===== config.mk =====
export PLATFORM = ihp-sg13g2
export DESIGN_NAME = sram_wr_arbiter_flat
export DESIGN_NICKNAME = d
export VERILOG_FILES = /design/src/rtl/sram_wr_arbiter_pkg.sv /design/src/rtl/sram_wr_arbiter_if.sv /design/src/rtl/sram_wr_arbiter_rr_pick.sv /design/src/rtl/sram_wr_arbiter.sv /design/src/flat_wrapper.sv
export SDC_FILE = /design/constraint.sdc
export NUM_CORES = 1
export LEC_CHECK = 0
export BUFFER_PORTS_ARGS = -buffer_cell sg13g2_buf_4
export CAP_MARGIN = 30
export CORE_ASPECT_RATIO = 0.6
export CORE_MARGIN = 25
export CORE_UTILIZATION = 59
export DETAILED_ROUTE_END_ITERATION = 8
export PLACE_DENSITY = 0.9
export SLEW_MARGIN = 20
export SYNTH_ARGS = -nofsm -noshare
export SYNTH_HDL_FRONTEND = slang
export SYNTH_SLANG_ARGS = --single-unit

===== constraint.sdc =====
create_clock -name clock -period 4.97 [get_ports clock]
set_input_delay 1.2425 -clock clock [delete_from_list [all_inputs] [get_ports clock]]
set_output_delay 1.2425 -clock clock [all_outputs]
set_load 0.005 [all_outputs]

===== src/rtl/sram_wr_arbiter_pkg.sv =====
// Shared definitions for the SRAM write-port arbiter.
//   SramAw / SramDw : default SRAM address / data widths
//   GrantIdxW       : width of a requester index (supports up to 8 requesters)
//   req_idx_t       : requester index type
//   wrap_inc()      : (idx + 1) mod n for the round-robin pointer
package sram_wr_arbiter_pkg;

    localparam int unsigned SramAw    = 16;
    localparam int unsigned SramDw    = 128;
    localparam int unsigned GrantIdxW = 3;

    typedef logic [GrantIdxW-1:0] req_idx_t;
    typedef logic [GrantIdxW:0]   idx_ext_t;

    function automatic req_idx_t wrap_inc(input req_idx_t idx, input int unsigned n);
        idx_ext_t nxt;
        nxt = {1'b0, idx} + idx_ext_t'(1);
        if (nxt >= idx_ext_t'(n)) begin
            nxt = '0;
        end
        return nxt[GrantIdxW-1:0];
    endfunction

endpackage


===== src/rtl/sram_wr_arbiter_if.sv =====
// Request and SRAM write-port bundle of the arbiter.
//   req_valid/req_ready : per-requester handshake
//   req_addr/req_data   : flattened, requester i at [i*AW +: AW] / [i*DW +: DW]
//   WE/WriteAddress/WriteBus : registered SRAM write port
// slave  : the arbiter side; master : the requester/SRAM side.
interface sram_wr_arbiter_if #(
    parameter int unsigned NREQ = 4,
    parameter int unsigned AW   = 16,
    parameter int unsigned DW   = 128
);
    logic [NREQ-1:0]    req_valid;
    logic [NREQ-1:0]    req_ready;
    logic [NREQ*AW-1:0] req_addr;
    logic [NREQ*DW-1:0] req_data;
    logic               WE;
    logic [AW-1:0]      WriteAddress;
    logic [DW-1:0]      WriteBus;

    modport slave (
        input  req_valid, req_addr, req_data,
        output req_ready, WE, WriteAddress, WriteBus
    );

    modport master (
        output req_valid, req_addr, req_data,
        input  req_ready, WE, WriteAddress, WriteBus
    );

endinterface


===== src/rtl/sram_wr_arbiter_rr_pick.sv =====
// rr_pick: combinational round-robin selector.
//   req_mask_i  : candidate requesters
//   ptr_i       : highest-priority index this cycle
//   grant_o     : one-hot grant (zero when nothing requested)
//   grant_idx_o : index of the granted requester
//   any_grant_o : a grant was made
// Search order is ptr, ptr+1, ... wrapping modulo NREQ.
module rr_pick
    import sram_wr_arbiter_pkg::*;
#(
    parameter int unsigned NREQ = 4
) (
    input  logic [NREQ-1:0] req_mask_i,
    input  req_idx_t        ptr_i,
    output logic [NREQ-1:0] grant_o,
    output req_idx_t        grant_idx_o,
    output logic            any_grant_o
);

    int unsigned ptr_ext;

    always_comb begin
        grant_o     = '0;
        grant_idx_o = '0;
        any_grant_o = 1'b0;
        ptr_ext     = int'(ptr_i);
        // k is the distance from ptr; at most one i matches a given k.
        for (int unsigned k = 0; k < NREQ; k++) begin
            for (int unsigned i = 0; i < NREQ; i++) begin
                if (!any_grant_o && req_mask_i[i] &&
                    ((ptr_ext + k == i) || (ptr_ext + k == i + NREQ))) begin
                    any_grant_o = 1'b1;
                    grant_o[i]  = 1'b1;
                    grant_idx_o = req_idx_t'(i);
                end
            end
        end
    end

endmodule


===== src/rtl/sram_wr_arbiter.sv =====
// sram_wr_arbiter: shares one SRAM write port between NREQ requesters.
// Each requester owns a one-entry slot; a round-robin pick drains one full slot per clock
// onto the registered WE/WriteAddress/WriteBus.
//   clock, reset_n : clock and asynchronous active-low reset
//   enable         : 1 = grants allowed; 0 = slots still accept, nothing issues
//   bus (slave)    : request handshake and SRAM write port
//   grant_id       : requester whose write is on the bus while WE=1
//   idle           : all slots empty and WE=0
//   write_count    : writes issued since reset (wraps)
module sram_wr_arbiter
    import sram_wr_arbiter_pkg::*;
#(
    parameter int unsigned NREQ = 4,
    parameter int unsigned AW   = SramAw,
    parameter int unsigned DW   = SramDw
) (
    input  logic                 clock,
    input  logic                 reset_n,
    input  logic                 enable,
    sram_wr_arbiter_if.slave     bus,
    output req_idx_t             grant_id,
    output logic                 idle,
    output logic [31:0]          write_count
);

    // Slot storage
    logic [NREQ-1:0] slot_full_q, slot_full_d;
    logic [AW-1:0]   slot_addr_q [NREQ];
    logic [AW-1:0]   slot_addr_d [NREQ];
    logic [DW-1:0]   slot_data_q [NREQ];
    logic [DW-1:0]   slot_data_d [NREQ];

    // Scheduler and output registers
    req_idx_t        ptr_q, ptr_d;
    logic            we_q, we_d;
    logic [AW-1:0]   waddr_q, waddr_d;
    logic [DW-1:0]   wdata_q, wdata_d;
    req_idx_t        grant_id_q, grant_id_d;
    logic [31:0]     write_count_q, write_count_d;

    // Arbitration
    logic [NREQ-1:0] req_mask;
    logic [NREQ-1:0] grant;
    req_idx_t        grant_idx;
    logic            any_grant;
    logic [NREQ-1:0] accept;
    logic [AW-1:0]   sel_addr;
    logic [DW-1:0]   sel_data;

    // With enable low no slot is a candidate, so full slots also report not-ready.
    assign req_mask = enable ? slot_full_q : '0;

    rr_pick #(
        .NREQ (NREQ)
    ) u_rr_pick (
        .req_mask_i  (req_mask),
        .ptr_i       (ptr_q),
        .grant_o     (grant),
        .grant_idx_o (grant_idx),
        .any_grant_o (any_grant)
    );

    // Ready never looks at req_valid, so a granted slot can be refilled on the same edge.
    assign bus.req_ready = ~slot_full_q | grant;
    assign accept        = bus.req_valid & bus.req_ready;

    always_comb begin : slot_next
        slot_full_d = slot_full_q;
        slot_addr_d = slot_addr_q;
        slot_data_d = slot_data_q;
        for (int unsigned i = 0; i < NREQ; i++) begin
            if (accept[i]) begin
                slot_full_d[i] = 1'b1;
                slot_addr_d[i] = bus.req_addr[i*AW +: AW];
                slot_data_d[i] = bus.req_data[i*DW +: DW];
            end else if (grant[i]) begin
                slot_full_d[i] = 1'b0;
            end
        end
    end

    // One-hot AND-OR mux of the granted slot.
    always_comb begin : grant_mux
        sel_addr = '0;
        sel_data = '0;
        for (int unsigned i = 0; i < NREQ; i++) begin
            if (grant[i]) begin
                sel_addr = sel_addr | slot_addr_q[i];
                sel_data = sel_data | slot_data_q[i];
            end
        end
    end

    always_comb begin : issue_next
        we_d          = any_grant;
        waddr_d       = waddr_q;
        wdata_d       = wdata_q;
        grant_id_d    = grant_id_q;
        ptr_d         = ptr_q;
        write_count_d = write_count_q;
        if (any_grant) begin
            waddr_d       = sel_addr;
            wdata_d       = sel_data;
            grant_id_d    = grant_idx;
            ptr_d         = wrap_inc(grant_idx, NREQ);
            write_count_d = write_count_q + 32'd1;
        end
    end

    always_ff @(posedge clock or negedge reset_n) begin
        if (!reset_n) begin
            slot_full_q   <= '0;
            slot_addr_q   <= '{default: '0};
            slot_data_q   <= '{default: '0};
            ptr_q         <= '0;
            we_q          <= 1'b0;
            waddr_q       <= '0;
            wdata_q       <= '0;
            grant_id_q    <= '0;
            write_count_q <= '0;
        end else begin
            slot_full_q   <= slot_full_d;
            slot_addr_q   <= slot_addr_d;
            slot_data_q   <= slot_data_d;
            ptr_q         <= ptr_d;
            we_q          <= we_d;
            waddr_q       <= waddr_d;
            wdata_q       <= wdata_d;
            grant_id_q    <= grant_id_d;
            write_count_q <= write_count_d;
        end
    end

    assign bus.WE           = we_q;
    assign bus.WriteAddress = waddr_q;
    assign bus.WriteBus     = wdata_q;
    assign grant_id         = grant_id_q;
    assign write_count      = write_count_q;
    assign idle             = ~|slot_full_q & ~we_q;

endmodule


===== src/flat_wrapper.sv =====
// flat-port wrapper written by rule: the top's interface ports become plain ports
module sram_wr_arbiter_flat import sram_wr_arbiter_pkg::*;
#(
    parameter int unsigned NREQ = 4,
    parameter int unsigned AW   = SramAw,
    parameter int unsigned DW   = SramDw
)
  (clock, reset_n, enable, grant_id, idle, write_count, bus_req_valid, bus_req_addr, bus_req_data, bus_req_ready, bus_WE, bus_WriteAddress, bus_WriteBus);
  sram_wr_arbiter_if #(.NREQ(NREQ), .AW(AW), .DW(DW)) bus_i ();
  input  logic clock;
  input  logic reset_n;
  input  logic enable;
  output req_idx_t grant_id;
  output logic idle;
  output logic [31:0] write_count;
  input wire logic [$bits(bus_i.req_valid)-1:0] bus_req_valid;
  input wire logic [$bits(bus_i.req_addr)-1:0] bus_req_addr;
  input wire logic [$bits(bus_i.req_data)-1:0] bus_req_data;
  output wire logic [$bits(bus_i.req_ready)-1:0] bus_req_ready;
  output wire logic [$bits(bus_i.WE)-1:0] bus_WE;
  output wire logic [$bits(bus_i.WriteAddress)-1:0] bus_WriteAddress;
  output wire logic [$bits(bus_i.WriteBus)-1:0] bus_WriteBus;
  assign bus_i.req_valid = bus_req_valid;
  assign bus_i.req_addr = bus_req_addr;
  assign bus_i.req_data = bus_req_data;
  assign bus_req_ready = bus_i.req_ready;
  assign bus_WE = bus_i.WE;
  assign bus_WriteAddress = bus_i.WriteAddress;
  assign bus_WriteBus = bus_i.WriteBus;
  sram_wr_arbiter #(.NREQ(NREQ), .AW(AW), .DW(DW)) u_core (.clock(clock), .reset_n(reset_n), .enable(enable), .bus(bus_i), .grant_id(grant_id), .idle(idle), .write_count(write_count));
endmodule

==> results of run 1 <==
flip-flops by register name, indices dropped and copies added (netlist names):
register / flops
u_core.grant_id: 2
u_core.slot_data_q: 512
u_core.write_count: 32
u_core.bus.WriteBus: 128
u_core.bus.WriteAddress: 16
u_core.bus.WE: 1
u_core.ptr_q: 2
u_core.slot_full_q: 4
u_core.slot_addr_q: 64
per-stage QoR:
step	area (sq um)	hold WS, ps	util	std cells	power, uW
2_1_floorplan	60400	264	-	2415	16700
3_3_place_gp	71600	283	0.707	3360	18500
3_5_place_dp	71600	284	0.707	3360	18900
4_1_cts	76800	293	0.758	3475	24100
5_1_grt	76800	309	0.758	3475	24900
6_report	76800	289	0.758	3475	24200
power by group through the flow:
| stage | Combinational, uW | Sequential [uW] | Clock [uW] |
|---|---|---|---|
| 4_1_cts | 5580 | 13400 | 5110 |
| 6_report | 5620 | 13400 | 5130 |
| 5_1_grt | 6010 | 13600 | 5320 |
| 3_3_place_gp | 5220 | 13300 | 0 |
| 3_5_place_dp | 5460 | 13400 | 0 |
| 2_1_floorplan | 3820 | 12900 | 0 |
final timing paths:
path / start / end
worst max-delay path: enable / bus_req_ready[3]
worst min-delay path: u_core.write_count[16]$_DFFE_PN0P_ / u_core.write_count[16]$_DFFE_PN0P_
worst max register to register: u_core.ptr_q[1]$_DFFE_PN0P_ / u_core.slot_data_q[33]$_DFFE_PN0P_
worst min register to register: u_core.write_count[16]$_DFFE_PN0P_ / u_core.write_count[16]$_DFFE_PN0P_
max in group asynchronous: reset_n / u_core.slot_data_q[63]$_DFFE_PN0P_
min in group asynchronous: reset_n / u_core.slot_data_q[268]$_DFFE_PN0P_
area by class of cell:
class                           instances  share of cell area
Timing Repair Buffer                 1131               0.180
Clock inverter                          1           0.0000709
Tie cell                                1           0.0000945
Sequential cell                       761               0.486
Multi-Input combinational cell       1446               0.266
Inverter                               21             0.00149
Clock buffer                          114              0.0674
cell usage in the layout, fill, tap and decap left out, drive strengths merged, types with 3 or more instances in the layout:
| cell | instances |
|---|---|
| a21oi | 5 |
| a221oi | 146 |
| nor2 | 11 |
| nand3 | 4 |
| nand2 | 162 |
| nor3 | 16 |
| dfrbpq | 761 |
| inv | 22 |
| nand4 | 4 |
| or3 | 3 |
| o21ai | 154 |
| xnor2 | 19 |
| a21o | 6 |
| and2 | 150 |
| buf | 1245 |
| xor2 | 14 |
| or2 | 4 |
| nor4 | 9 |
| nand2b | 10 |
| mux2 | 720 |
Yosys cell counts, drive strengths merged:
cell | count | area share
or4 | 1 | 0.00024
tielo | 1 | 0.00012
a21oi | 5 | 0.00075
o21ai | 154 | 0.023
and3 | 2 | 0.00042
a22oi | 2 | 0.00036
nand2b | 10 | 0.0015
and4 | 1 | 0.00024
xnor2 | 19 | 0.0046
inv | 21 | 0.0019
and2 | 150 | 0.023
nand3b | 1 | 0.00021
nor4 | 9 | 0.0016
nor2 | 11 | 0.0014
nand2 | 162 | 0.019
nand3 | 4 | 0.00060
mux2 | 720 | 0.22
nand4 | 4 | 0.00072
or3 | 3 | 0.00063
xor2 | 14 | 0.0034
dfrbpq | 761 | 0.62
or2 | 4 | 0.00060
nor2b | 2 | 0.00030
a221oi | 146 | 0.035
nor3 | 16 | 0.0024
a21o | 6 | 0.0013
buf | 186 | 0.043
metal layers:
layer / GRT usage / part of all wire / up-vias
Metal2: 0.392 / 0.55 / 12600
Metal1: - / - / 11400
Metal4: 0.00929 / 0.050 / 21
Metal5: 0.000733 / 0.0020 / -
Metal3: 0.218 / 0.40 / 1001
cell families (layout without fill, tap and decap cells):
group / after synthesis / after routing / share of synthesized area
multiplexers: 720 / 720 / 0.216
AO/OA/AOI/OAI: 313 / 313 / 0.0606
flip-flops: 761 / 761 / 0.617
other: 1 / 1 / 0.000120
buffers and inverters: 207 / 1267 / 0.0449
AND/OR/NAND/NOR: 380 / 380 / 0.0529
XOR/XNOR: 33 / 33 / 0.00793
==> out/summary.json, run 1 <==
{
  "power": {
    "pwr-share-comb": 0.233,
    "power.switching_fraction": 0.225,
    "power.switching_uw": 5440,
    "power_density_nw_per_um2": 315,
    "clock_network_power_share": 0.212,
    "internal_power_uw": 18700,
    "leakagePower_uw": 2.34,
    "p_seq_frac": 0.555,
    "ir_drop_uv": 6910
  },
  "clock_tree": {
    "clock_latency_ps": 340,
    "clock_tree.htree_level_count": 4,
    "max-clock-path-buffers": 3,
    "cts_tree": "done",
    "cts_num_sinks": 761,
    "tritoncts.num_buffers": 113,
    "clkSlewWorstSetupHoldPaths_ps": 20,
    "ctsHoldBuffers": 0,
    "post_cts_resize_count": 0,
    "clock-root-buffer": "sg13g2_buf_16",
    "cts_setup_buffers": 0
  },
  "floorplan": {
    "core_area_sq_um": 101000,
    "core.rowCount": 65,
    "initial_core_util": 0.596,
    "pin_count": 768,
    "height_of_the_die_um": 298,
    "design.die.area_sq_um": 138000,
    "floorplan.tapcells": 0,
    "fp.dieW_um": 463
  },
  "layout": {
    "fill_cells": 3424,
    "area.growth.synth_to_final_pct": 27.1,
    "final_net_count": 4058,
    "drive_above_1_share": 0.256,
    "register_area_sq_um": 37300,
    "antennaDiodeCount": 0,
    "multiInputGateArea_sq_um": 20400
  },
  "placement": {
    "detailed_place_hpwl_mm": 133,
    "place.port_buffers": 766,
    "gp_congestion": 0.597,
    "post-place-ws_ps": 1250
  },
  "routing": {
    "route.vias.total": 25000,
    "detailedRoute.firstPassIterationCount": 5,
    "drt-vias-per-instance": 7.21,
    "wl_metal4_mm": 8.21,
    "drt_iter0_markers": 2397,
    "metal2_routed_wirelength_after_detailed_routing_mm": 90.5,
    "avgRoutedWirePerCell_um": 47.7,
    "metal3_wirelength_mm": 66.6,
    "post-route-drc-count": 0,
    "drt-total-wl_mm": 166,
    "antenna_violating_nets_post_route": 0
  },
  "status": {
    "violations": "fanout limit",
    "run_status": "finished, violations left"
  },
  "synth": {
    "ys_seq_area_frac": 0.617,
    "syn_inst": 2415,
    "syn_nets": 2998,
    "synth_warnings": 1,
    "avgSynthCellArea_sq_um": 25.0,
    "syn_area_sq_um": 60400,
    "synth_cell_types": 32,
    "ys_ff_latch": 761
  },
  "flow_run": {
    "drv_cap": 0
  },
  "critical_path": {
    "worst-endpoint-arrival_ps": 2530,
    "critPathBufInv": 3,
    "slowest_delay_ps": 340,
    "critical_path_required_ps": 3730,
    "cpLargestDelayFamily": "simple AND/OR/NAND/NOR gates",
    "end_kind": "primary output",
    "critPathMostFrequentCell": "sg13g2_buf_4",
    "worstSetupPathType": "primary input to primary output",
    "crit_slowest_cell": "sg13g2_a21oi_1",
    "worst-path-stages": 9,
    "worst-r2r-setup-slack_ps": 2170,
    "crit_start_category": "primary input",
    "critical_path.cell_chain": "buf_4, buf_1, nor2b_1, and2_1, a221oi_1, a21oi_1, nand2b_1, nand2_1, buf_4",
    "worstRegToRegCells": 10,
    "worst-path-max-fanout": 8
  },
  "grt": {
    "first_global_vias": 26000,
    "global_route.usage.total": 0.150,
    "antenna_found_initial": 0,
    "grt_max_degree": 17,
    "grt_pass1_wl_mm": 235,
    "total_grt_overflow": 0
  },
  "timing": {
    "number_of_failing_setup_endpoints_in_the_final_timing_report": 0,
    "achievable-frequency_mhz": 265,
    "worst_slew_margin_rel": 0.805,
    "final_hold_viol_count": 0,
    "setup_total_negative_slack_ps": 0,
    "final.period_utilization": 0.758,
    "drv_slew": 0,
    "setup_skew_ps": 15.2,
    "post-route-min-period_ps": 3770,
    "max_slew.worst_pin.slew_ps": 489,
    "rsz0062_at_grt": "no",
    "drv_fanout": 1,
    "layout_setup_ws_ps": 1200
  },
  "hold_path": {
    "hold_path_class": "register to register",
    "worst_hold_path.num_cells": 1
  }
}
No activity file was read; power rests on OpenSTA's default activity.
==> inputs of run 2 (changes only) <==
- ABC_AREA: not set -> 1
- CORE_UTILIZATION: 59 -> 49
- PLACE_DENSITY: 0.9 -> 0.8
- clock period: 4.97 -> 3.3 ns (I/O delays scaled with it)
==> out/summary.json, run 2 <==
{
  "status": {
    "run_status": "finished, violations left",
    "violations": "fanout limit"
  },
  "routing": {
    "drt_iter0_markers": 1905,
    "wl_metal4_mm": 7.38,
    "metal3_wirelength_mm": 66.8,
    "post-route-drc-count": 0,
    "avgRoutedWirePerCell_um": 46.4,
    "route.vias.total": 24100,
    "drt-vias-per-instance": 6.84,
    "drt-total-wl_mm": 164,
    "antenna_violating_nets_post_route": 0,
    "detailedRoute.firstPassIterationCount": 5,
    "metal2_routed_wirelength_after_detailed_routing_mm": 88.8
  },
  "power": {
    "power.switching_uw": 10100,
    "internal_power_uw": 30100,
    "power_uw": 40200,
    "leakagePower_uw": 3.25,
    "power_density_nw_per_um2": 534,
    "ir_drop_uv": 13400,
    "power.switching_fraction": 0.250,
    "clock_network_power_share": 0.192,
    "pwr-share-comb": 0.287,
    "p_seq_frac": 0.521
  },
  "timing": {
    "drv_fanout": 1,
    "final_hold_viol_count": 0,
    "achievable-frequency_mhz": 305,
    "max_slew.worst_pin.slew_ps": 319,
    "drv_slew": 0,
    "setup_skew_ps": 11.9,
    "final.period_utilization": 0.993,
    "post-route-min-period_ps": 3280,
    "layout_setup_ws_ps": 22.3,
    "number_of_failing_setup_endpoints_in_the_final_timing_report": 0,
    "worst_slew_margin_rel": 0.873
  },
  "layout": {
    "most_common_cell_after_layout_fill_and_taps_aside": "sg13g2_buf_4",
    "final_net_count": 4107,
    "register_area_sq_um": 37300,
    "multiInputGateArea_sq_um": 18400,
    "antennaDiodeCount": 0,
    "layout.cells.most_common_list": "776 x sg13g2_buf_4, 761 x sg13g2_dfrbpq_1, 576 x sg13g2_mux2_1, 460 x sg13g2_nand2_1, 337 x sg13g2_buf_1",
    "largest_reg_flops": 512,
    "largest-register": "u_core.slot_data_q",
    "post_layout_nonfiller_instances": 3524,
    "drive_above_1_share": 0.275,
    "utilization": 0.655,
    "area.growth.synth_to_final_pct": 31.2,
    "fill_cells": 4804,
    "finish.instance_area_sq_um": 75300
  },
  "grt": {
    "first_global_vias": 25400,
    "grt.metal3_usage": 0.195,
    "grtUsagemetal4": 0.00976,
    "antenna_found_initial": 0,
    "grt.metal2_usage": 0.336,
    "grt_pass1_wl_mm": 228,
    "global_route.usage.total": 0.132,
    "grt_most_used_layer": "Metal2",
    "total_grt_overflow": 0,
    "grt_max_degree": 17
  },
  "synth": {
    "ys_ff_latch": 761,
    "synth.largest_area_cell": "sg13g2_dfrbpq_1",
    "syn_area_sq_um": 57400,
    "synth_warnings": 1,
    "syn_inst": 2411,
    "synthMostInstantiatedCell": "sg13g2_dfrbpq_1",
    "dominantRegCellSynth": "sg13g2_dfrbpq_1",
    "synth.area.top_cells": "sg13g2_dfrbpq_1 65%, sg13g2_mux2_1 18%, sg13g2_nand2_1 5.9%",
    "avgSynthCellArea_sq_um": 23.8,
    "syn_nets": 2994,
    "synth.top_cells.by_count": "761 x sg13g2_dfrbpq_1, 576 x sg13g2_mux2_1, 463 x sg13g2_nand2_1",
    "ys_seq_area_frac": 0.650,
    "post-synth-top-area-fraction": 0.650,
    "synth_cell_types": 29
  },
  "placement": {
    "gp_congestion": 0.589,
    "post-place-ws_ps": 5.54,
    "numPlacedInstances": 3401,
    "placed_cell_area_sq_um": 70100,
    "place.port_buffers": 766,
    "detailed_place_hpwl_mm": 135
  },
  "floorplan": {
    "floorplan.tapcells": 0,
    "height_of_the_die_um": 315,
    "core_area_sq_um": 115000,
    "core.rowCount": 69,
    "pin_count": 768,
    "design.die.area_sq_um": 155000,
    "initial_core_util": 0.499,
    "fp.dieW_um": 492
  },
  "critical_path": {
    "critPathMostFrequentCell": "sg13g2_nand2_2",
    "critical_path.cell_chain": "buf_4, nand2_2, nor2_2, nor2_2, nand3_1, nor3_2, nand4_1, nand2_1, nor2_2, and2_1, nand2b_1, nand2_2, inv_2, nand3_1, nand2_2, nand2_2, buf_4",
    "worst-endpoint-arrival_ps": 2450,
    "critical_path_required_ps": 2470,
    "end_kind": "primary output",
    "slowest_delay_ps": 200,
    "worstRegToRegCells": 20,
    "worstSetupPathType": "primary input to primary output",
    "crit_slowest_cell": "sg13g2_nand4_1",
    "crit_start_category": "primary input",
    "worst-path-max-fanout": 4
  },
  "flow_run": {
    "drv_cap": 0
  },
  "clock_tree": {
    "tritoncts.num_buffers": 113,
    "clock_latency_ps": 340,
    "max-clock-path-buffers": 3,
    "cts_num_sinks": 761,
    "clock_tree.htree_level_count": 4,
    "ctsHoldBuffers": 0,
    "clkSlewWorstSetupHoldPaths_ps": 20,
    "clock-root-buffer": "sg13g2_buf_16",
    "cts_tree": "done"
  },
  "hold_path": {
    "hold_path_class": "register to register",
    "worst_hold_path.num_cells": 1
  }
}
## run 2: per-stage QoR
stage | TNS, ps | hold slack (ps)
2_1_floorplan | 0 | 268
3_3_place_gp | 0 | 282
3_5_place_dp | 0 | 281
4_1_cts | 0 | 289
5_1_grt | -56.5 | 302
6_report | 0 | 282
## run 2: cell type report
class,count,share of cell area
sequential,761,0.495
multi-input combinational,1459,0.244
timing repair buffer,1157,0.190
clock buffer,114,0.0687
inverter,31,0.00231
tie,1,0.0000964
clock inverter,1,0.0000723
## run 2: cells by family after synthesis
logic type,Yosys count,share of synthesized area
flops,761,0.650
simple gates,702,0.102
mux,576,0.182
buf+inv,190,0.0303
compound gates,154,0.0289
xor+xnor,27,0.00683
other cells,1,0.000126
## run 2: routing by layer
| metal | part of all wire | up-vias |
|---|---|---|
| Metal5 | 0.0039 | - |
| Metal4 | 0.045 | 32 |
| Metal3 | 0.41 | 778 |
| Metal2 | 0.54 | 11900 |
| Metal1 | - | 11400 |
## run 2: power groups by stage
stage	registers (uW)	logic (uW)	clock network, uW
floorplan	20200	7080	0
global placement	20900	10900	0
detailed placement	21000	11300	0
CTS	20900	11400	7690
global route	21300	12500	8030
finish	21000	11600	7700
## run 2: critical path: cells and delay by family
kind / cells / cell delay, ps
and+or+nand+nor: 14 / 1410
buffers and inverters: 3 / 230
## run 2: timing repair
action | 4_1_cts | 5_1_grt
setup buffers | 0 | 8
setup endpoints to repair | 0 | 1
resized for setup | 0 | 4
endpoints found under the hold margin | 0 | 0
## run 2: path summary, 6_finish.rpt
| kind | startpoint | to | slack (ps) |
|---|---|---|---|
| worst max-delay path | enable | bus_req_ready[3] | 20 |
| worst min-delay path | u_core.write_count[31]$_DFFE_PN0P_ | u_core.write_count[31]$_DFFE_PN0P_ | 280 |
| worst max register to register | u_core.ptr_q[0]$_DFFE_PN0P_ | u_core.bus.WriteBus[96]$_DFFE_PN0P_ | 510 |
| worst min register to register | u_core.write_count[31]$_DFFE_PN0P_ | u_core.write_count[31]$_DFFE_PN0P_ | 280 |
| max in group asynchronous | reset_n | u_core.slot_data_q[178]$_DFFE_PN0P_ | 1540 |
| min in group asynchronous | reset_n | u_core.slot_data_q[166]$_DFFE_PN0P_ | 920 |
==> inputs of run 3 (changes only) <==
==> constraint.sdc (replaced) <==
create_clock -name clock -period 3.3 [get_ports clock]
set_input_delay 0 -clock clock [delete_from_list [all_inputs] [get_ports clock]]
set_output_delay 0 -clock clock [all_outputs]
set_load 0.005 [all_outputs]
==> out/summary.json, run 3 (synthesis results as in run 2) <==
{
  "flow_run": {
    "drv_cap": 0
  },
  "timing": {
    "achievable-frequency_mhz": 326,
    "worst_slew_margin_rel": 0.686,
    "final_hold_viol_count": 0,
    "final.period_utilization": 0.930,
    "post-route-min-period_ps": 3070,
    "drv_slew": 0,
    "max_slew.worst_pin.slew_ps": 786,
    "setup_skew_ps": 16.7,
    "hold-worst-slack_ps": 85.4,
    "drv_fanout": 1,
    "setup_total_negative_slack_ps": 0,
    "number_of_failing_setup_endpoints_in_the_final_timing_report": 0,
    "rsz0062_at_grt": "no"
  },
  "critical_path": {
    "worst-endpoint-arrival_ps": 3290,
    "worstRegToRegCells": 20,
    "worst-r2r-setup-slack_ps": 230,
    "reg2reg_to": "u_core.slot_addr_q[6]$_DFFE_PN0P_",
    "worstSetupPathType": "register to register",
    "critical_path_required_ps": 3520,
    "worst-path-max-fanout": 8,
    "timing.critical_path.from": "u_core.slot_full_q[3]$_DFFE_PN0P_",
    "end_kind": "register",
    "r2r_start": "u_core.slot_full_q[3]$_DFFE_PN0P_",
    "crit_start_category": "register"
  },
  "routing": {
    "detailedRoute.firstPassIterationCount": 5,
    "drt-vias-per-instance": 7.09,
    "antenna_violating_nets_post_route": 0,
    "drt-total-wl_mm": 197,
    "post-route-drc-count": 0,
    "drt_iter0_markers": 3338,
    "avgRoutedWirePerCell_um": 48.4,
    "route.vias.total": 28900
  },
  "layout": {
    "antennaDiodeCount": 0,
    "multiInputGateArea_sq_um": 18400,
    "post_layout_nonfiller_instances": 4077,
    "utilization": 0.735,
    "fill_cells": 3956,
    "largest_reg_flops": 512,
    "register_area_sq_um": 37300,
    "largest-register": "u_core.slot_data_q",
    "area.growth.synth_to_final_pct": 47.3,
    "final_net_count": 4660,
    "drive_above_1_share": 0.235,
    "most_common_cell_after_layout_fill_and_taps_aside": "sg13g2_buf_4",
    "layout.cells.most_common_list": "773 x sg13g2_buf_4, 761 x sg13g2_dfrbpq_1, 578 x sg13g2_dlygate4sd3_1, 576 x sg13g2_mux2_1, 463 x sg13g2_nand2_1"
  },
  "clock_tree": {
    "cts_setup_buffers": 0,
    "clock-root-buffer": "sg13g2_buf_16",
    "clock_tree.htree_level_count": 4,
    "tritoncts.num_buffers": 113,
    "cts_num_sinks": 761,
    "cts_tree": "done",
    "clkSlewWorstSetupHoldPaths_ps": 30,
    "max-clock-path-buffers": 3,
    "clock_latency_ps": 350
  },
  "floorplan": {
    "core.rowCount": 69,
    "floorplan.tapcells": 0,
    "fp.dieW_um": 492,
    "initial_core_util": 0.499,
    "pin_count": 768,
    "height_of_the_die_um": 315,
    "design.die.area_sq_um": 155000,
    "core_area_sq_um": 115000
  },
  "power": {
    "leakagePower_uw": 2.92,
    "clock_network_power_share": 0.191,
    "pwr-share-comb": 0.301,
    "power_uw": 41700,
    "power.switching_uw": 11200,
    "power.switching_fraction": 0.269,
    "p_seq_frac": 0.508,
    "internal_power_uw": 30400,
    "ir_drop_uv": 8220,
    "power_density_nw_per_um2": 493
  },
  "placement": {
    "numPlacedInstances": 3384,
    "place.port_buffers": 766,
    "gp_congestion": 0.578,
    "detailed_place_hpwl_mm": 134
  },
  "grt": {
    "global_route.usage.total": 0.160,
    "first_global_vias": 29000,
    "total_grt_overflow": 0,
    "antenna_found_initial": 1,
    "grt_max_degree": 17,
    "grt_pass1_wl_mm": 273
  },
  "hold_path": {
    "whs_endpoint": "u_core.slot_data_q[3]$_DFFE_PN0P_",
    "worst_hold_path.num_cells": 4,
    "min_from": "bus_req_valid[3]",
    "hold_path_class": "primary input to register"
  },
  "status": {
    "run_status": "finished, violations left",
    "violations": "fanout limit"
  }
}
run 3: changes by cell type in the layout (fill, tap and decap cells not counted):
cell / delta
sg13g2_buf_1: -18
sg13g2_buf_2: -4
sg13g2_buf_4: -3
sg13g2_nand2_1: +3
sg13g2_nor3_2: -1
sg13g2_dlygate4sd3_1: +578
sg13g2_nand2_2: -3
sg13g2_nor3_1: +1
run 3: how the worst max path moves through the flow:
stage                                                      to  slack, ps
after floorplan            u_core.write_count[28]$_DFFE_PN0P_       1270
after global routing        u_core.slot_addr_q[6]$_DFFE_PN0P_         80
after CTS                   u_core.slot_addr_q[6]$_DFFE_PN0P_        380
final                       u_core.slot_addr_q[6]$_DFFE_PN0P_        230
after global placement    u_core.slot_data_q[116]$_DFFE_PN0P_        580
after detailed placement    u_core.slot_addr_q[9]$_DFFE_PN0P_        410
run 3: area by class of cell:
type                            instances  share of cell area
Inverter                               31             0.00206
Clock inverter                          1           0.0000644
Clock buffer                          114              0.0612
Tie cell                                1           0.0000859
Sequential cell                       761               0.441
Timing Repair Buffer                 1710               0.278
Multi-Input combinational cell       1459               0.217
run 3: power groups by stage:
stage | Clock [uW] | Combinational (uW) | Sequential (uW)
after floorplan | 0 | 7080 | 20200
after global placement | 0 | 10900 | 20800
after detailed placement | 0 | 11200 | 20900
after CTS | 7700 | 11800 | 20900
after global routing | 8230 | 13300 | 21400
final | 7950 | 12500 | 21200
run 3: stage by stage:
step	cell area [sq um]	setup WS, ps
floorplan	57400	1270
global placement	69900	585
detailed placement	69900	409
CTS	84500	383
global route	84500	81.0
finish	84500	231
run 3: worst max-delay path: stages, from the launching register on:
cell	delay, ps
sg13g2_dfrbpq_1	230
sg13g2_nand2_2	100
sg13g2_nor2_2	100
sg13g2_nor2_2	70
sg13g2_nand2_2	60
sg13g2_nor2b_1	80
sg13g2_o21ai_1	120
sg13g2_nand4_1	270
sg13g2_nand2_2	80
sg13g2_nor2_2	60
sg13g2_nand2b_1	60
sg13g2_nand2_1	280
sg13g2_inv_1	150
sg13g2_nand3_1	150
sg13g2_nand2_1	80
sg13g2_nand2_1	110
sg13g2_nand2_1	130
sg13g2_buf_8	120
sg13g2_buf_1	200
sg13g2_buf_1	270
sg13g2_mux2_1	220
run 3: repair_timing:
item | 4_1_cts | 5_1_grt
gates resized for setup | 0 | 0
hold buffers | 578 | 0
endpoints found under the hold margin | 579 | 0
run 3: metal layers:
layer / GRT usage / wire length [um]
Metal5: 0 / 269
Metal4: 0.0273 / 19300
Metal3: 0.209 / 72100
Metal2: 0.429 / 106000
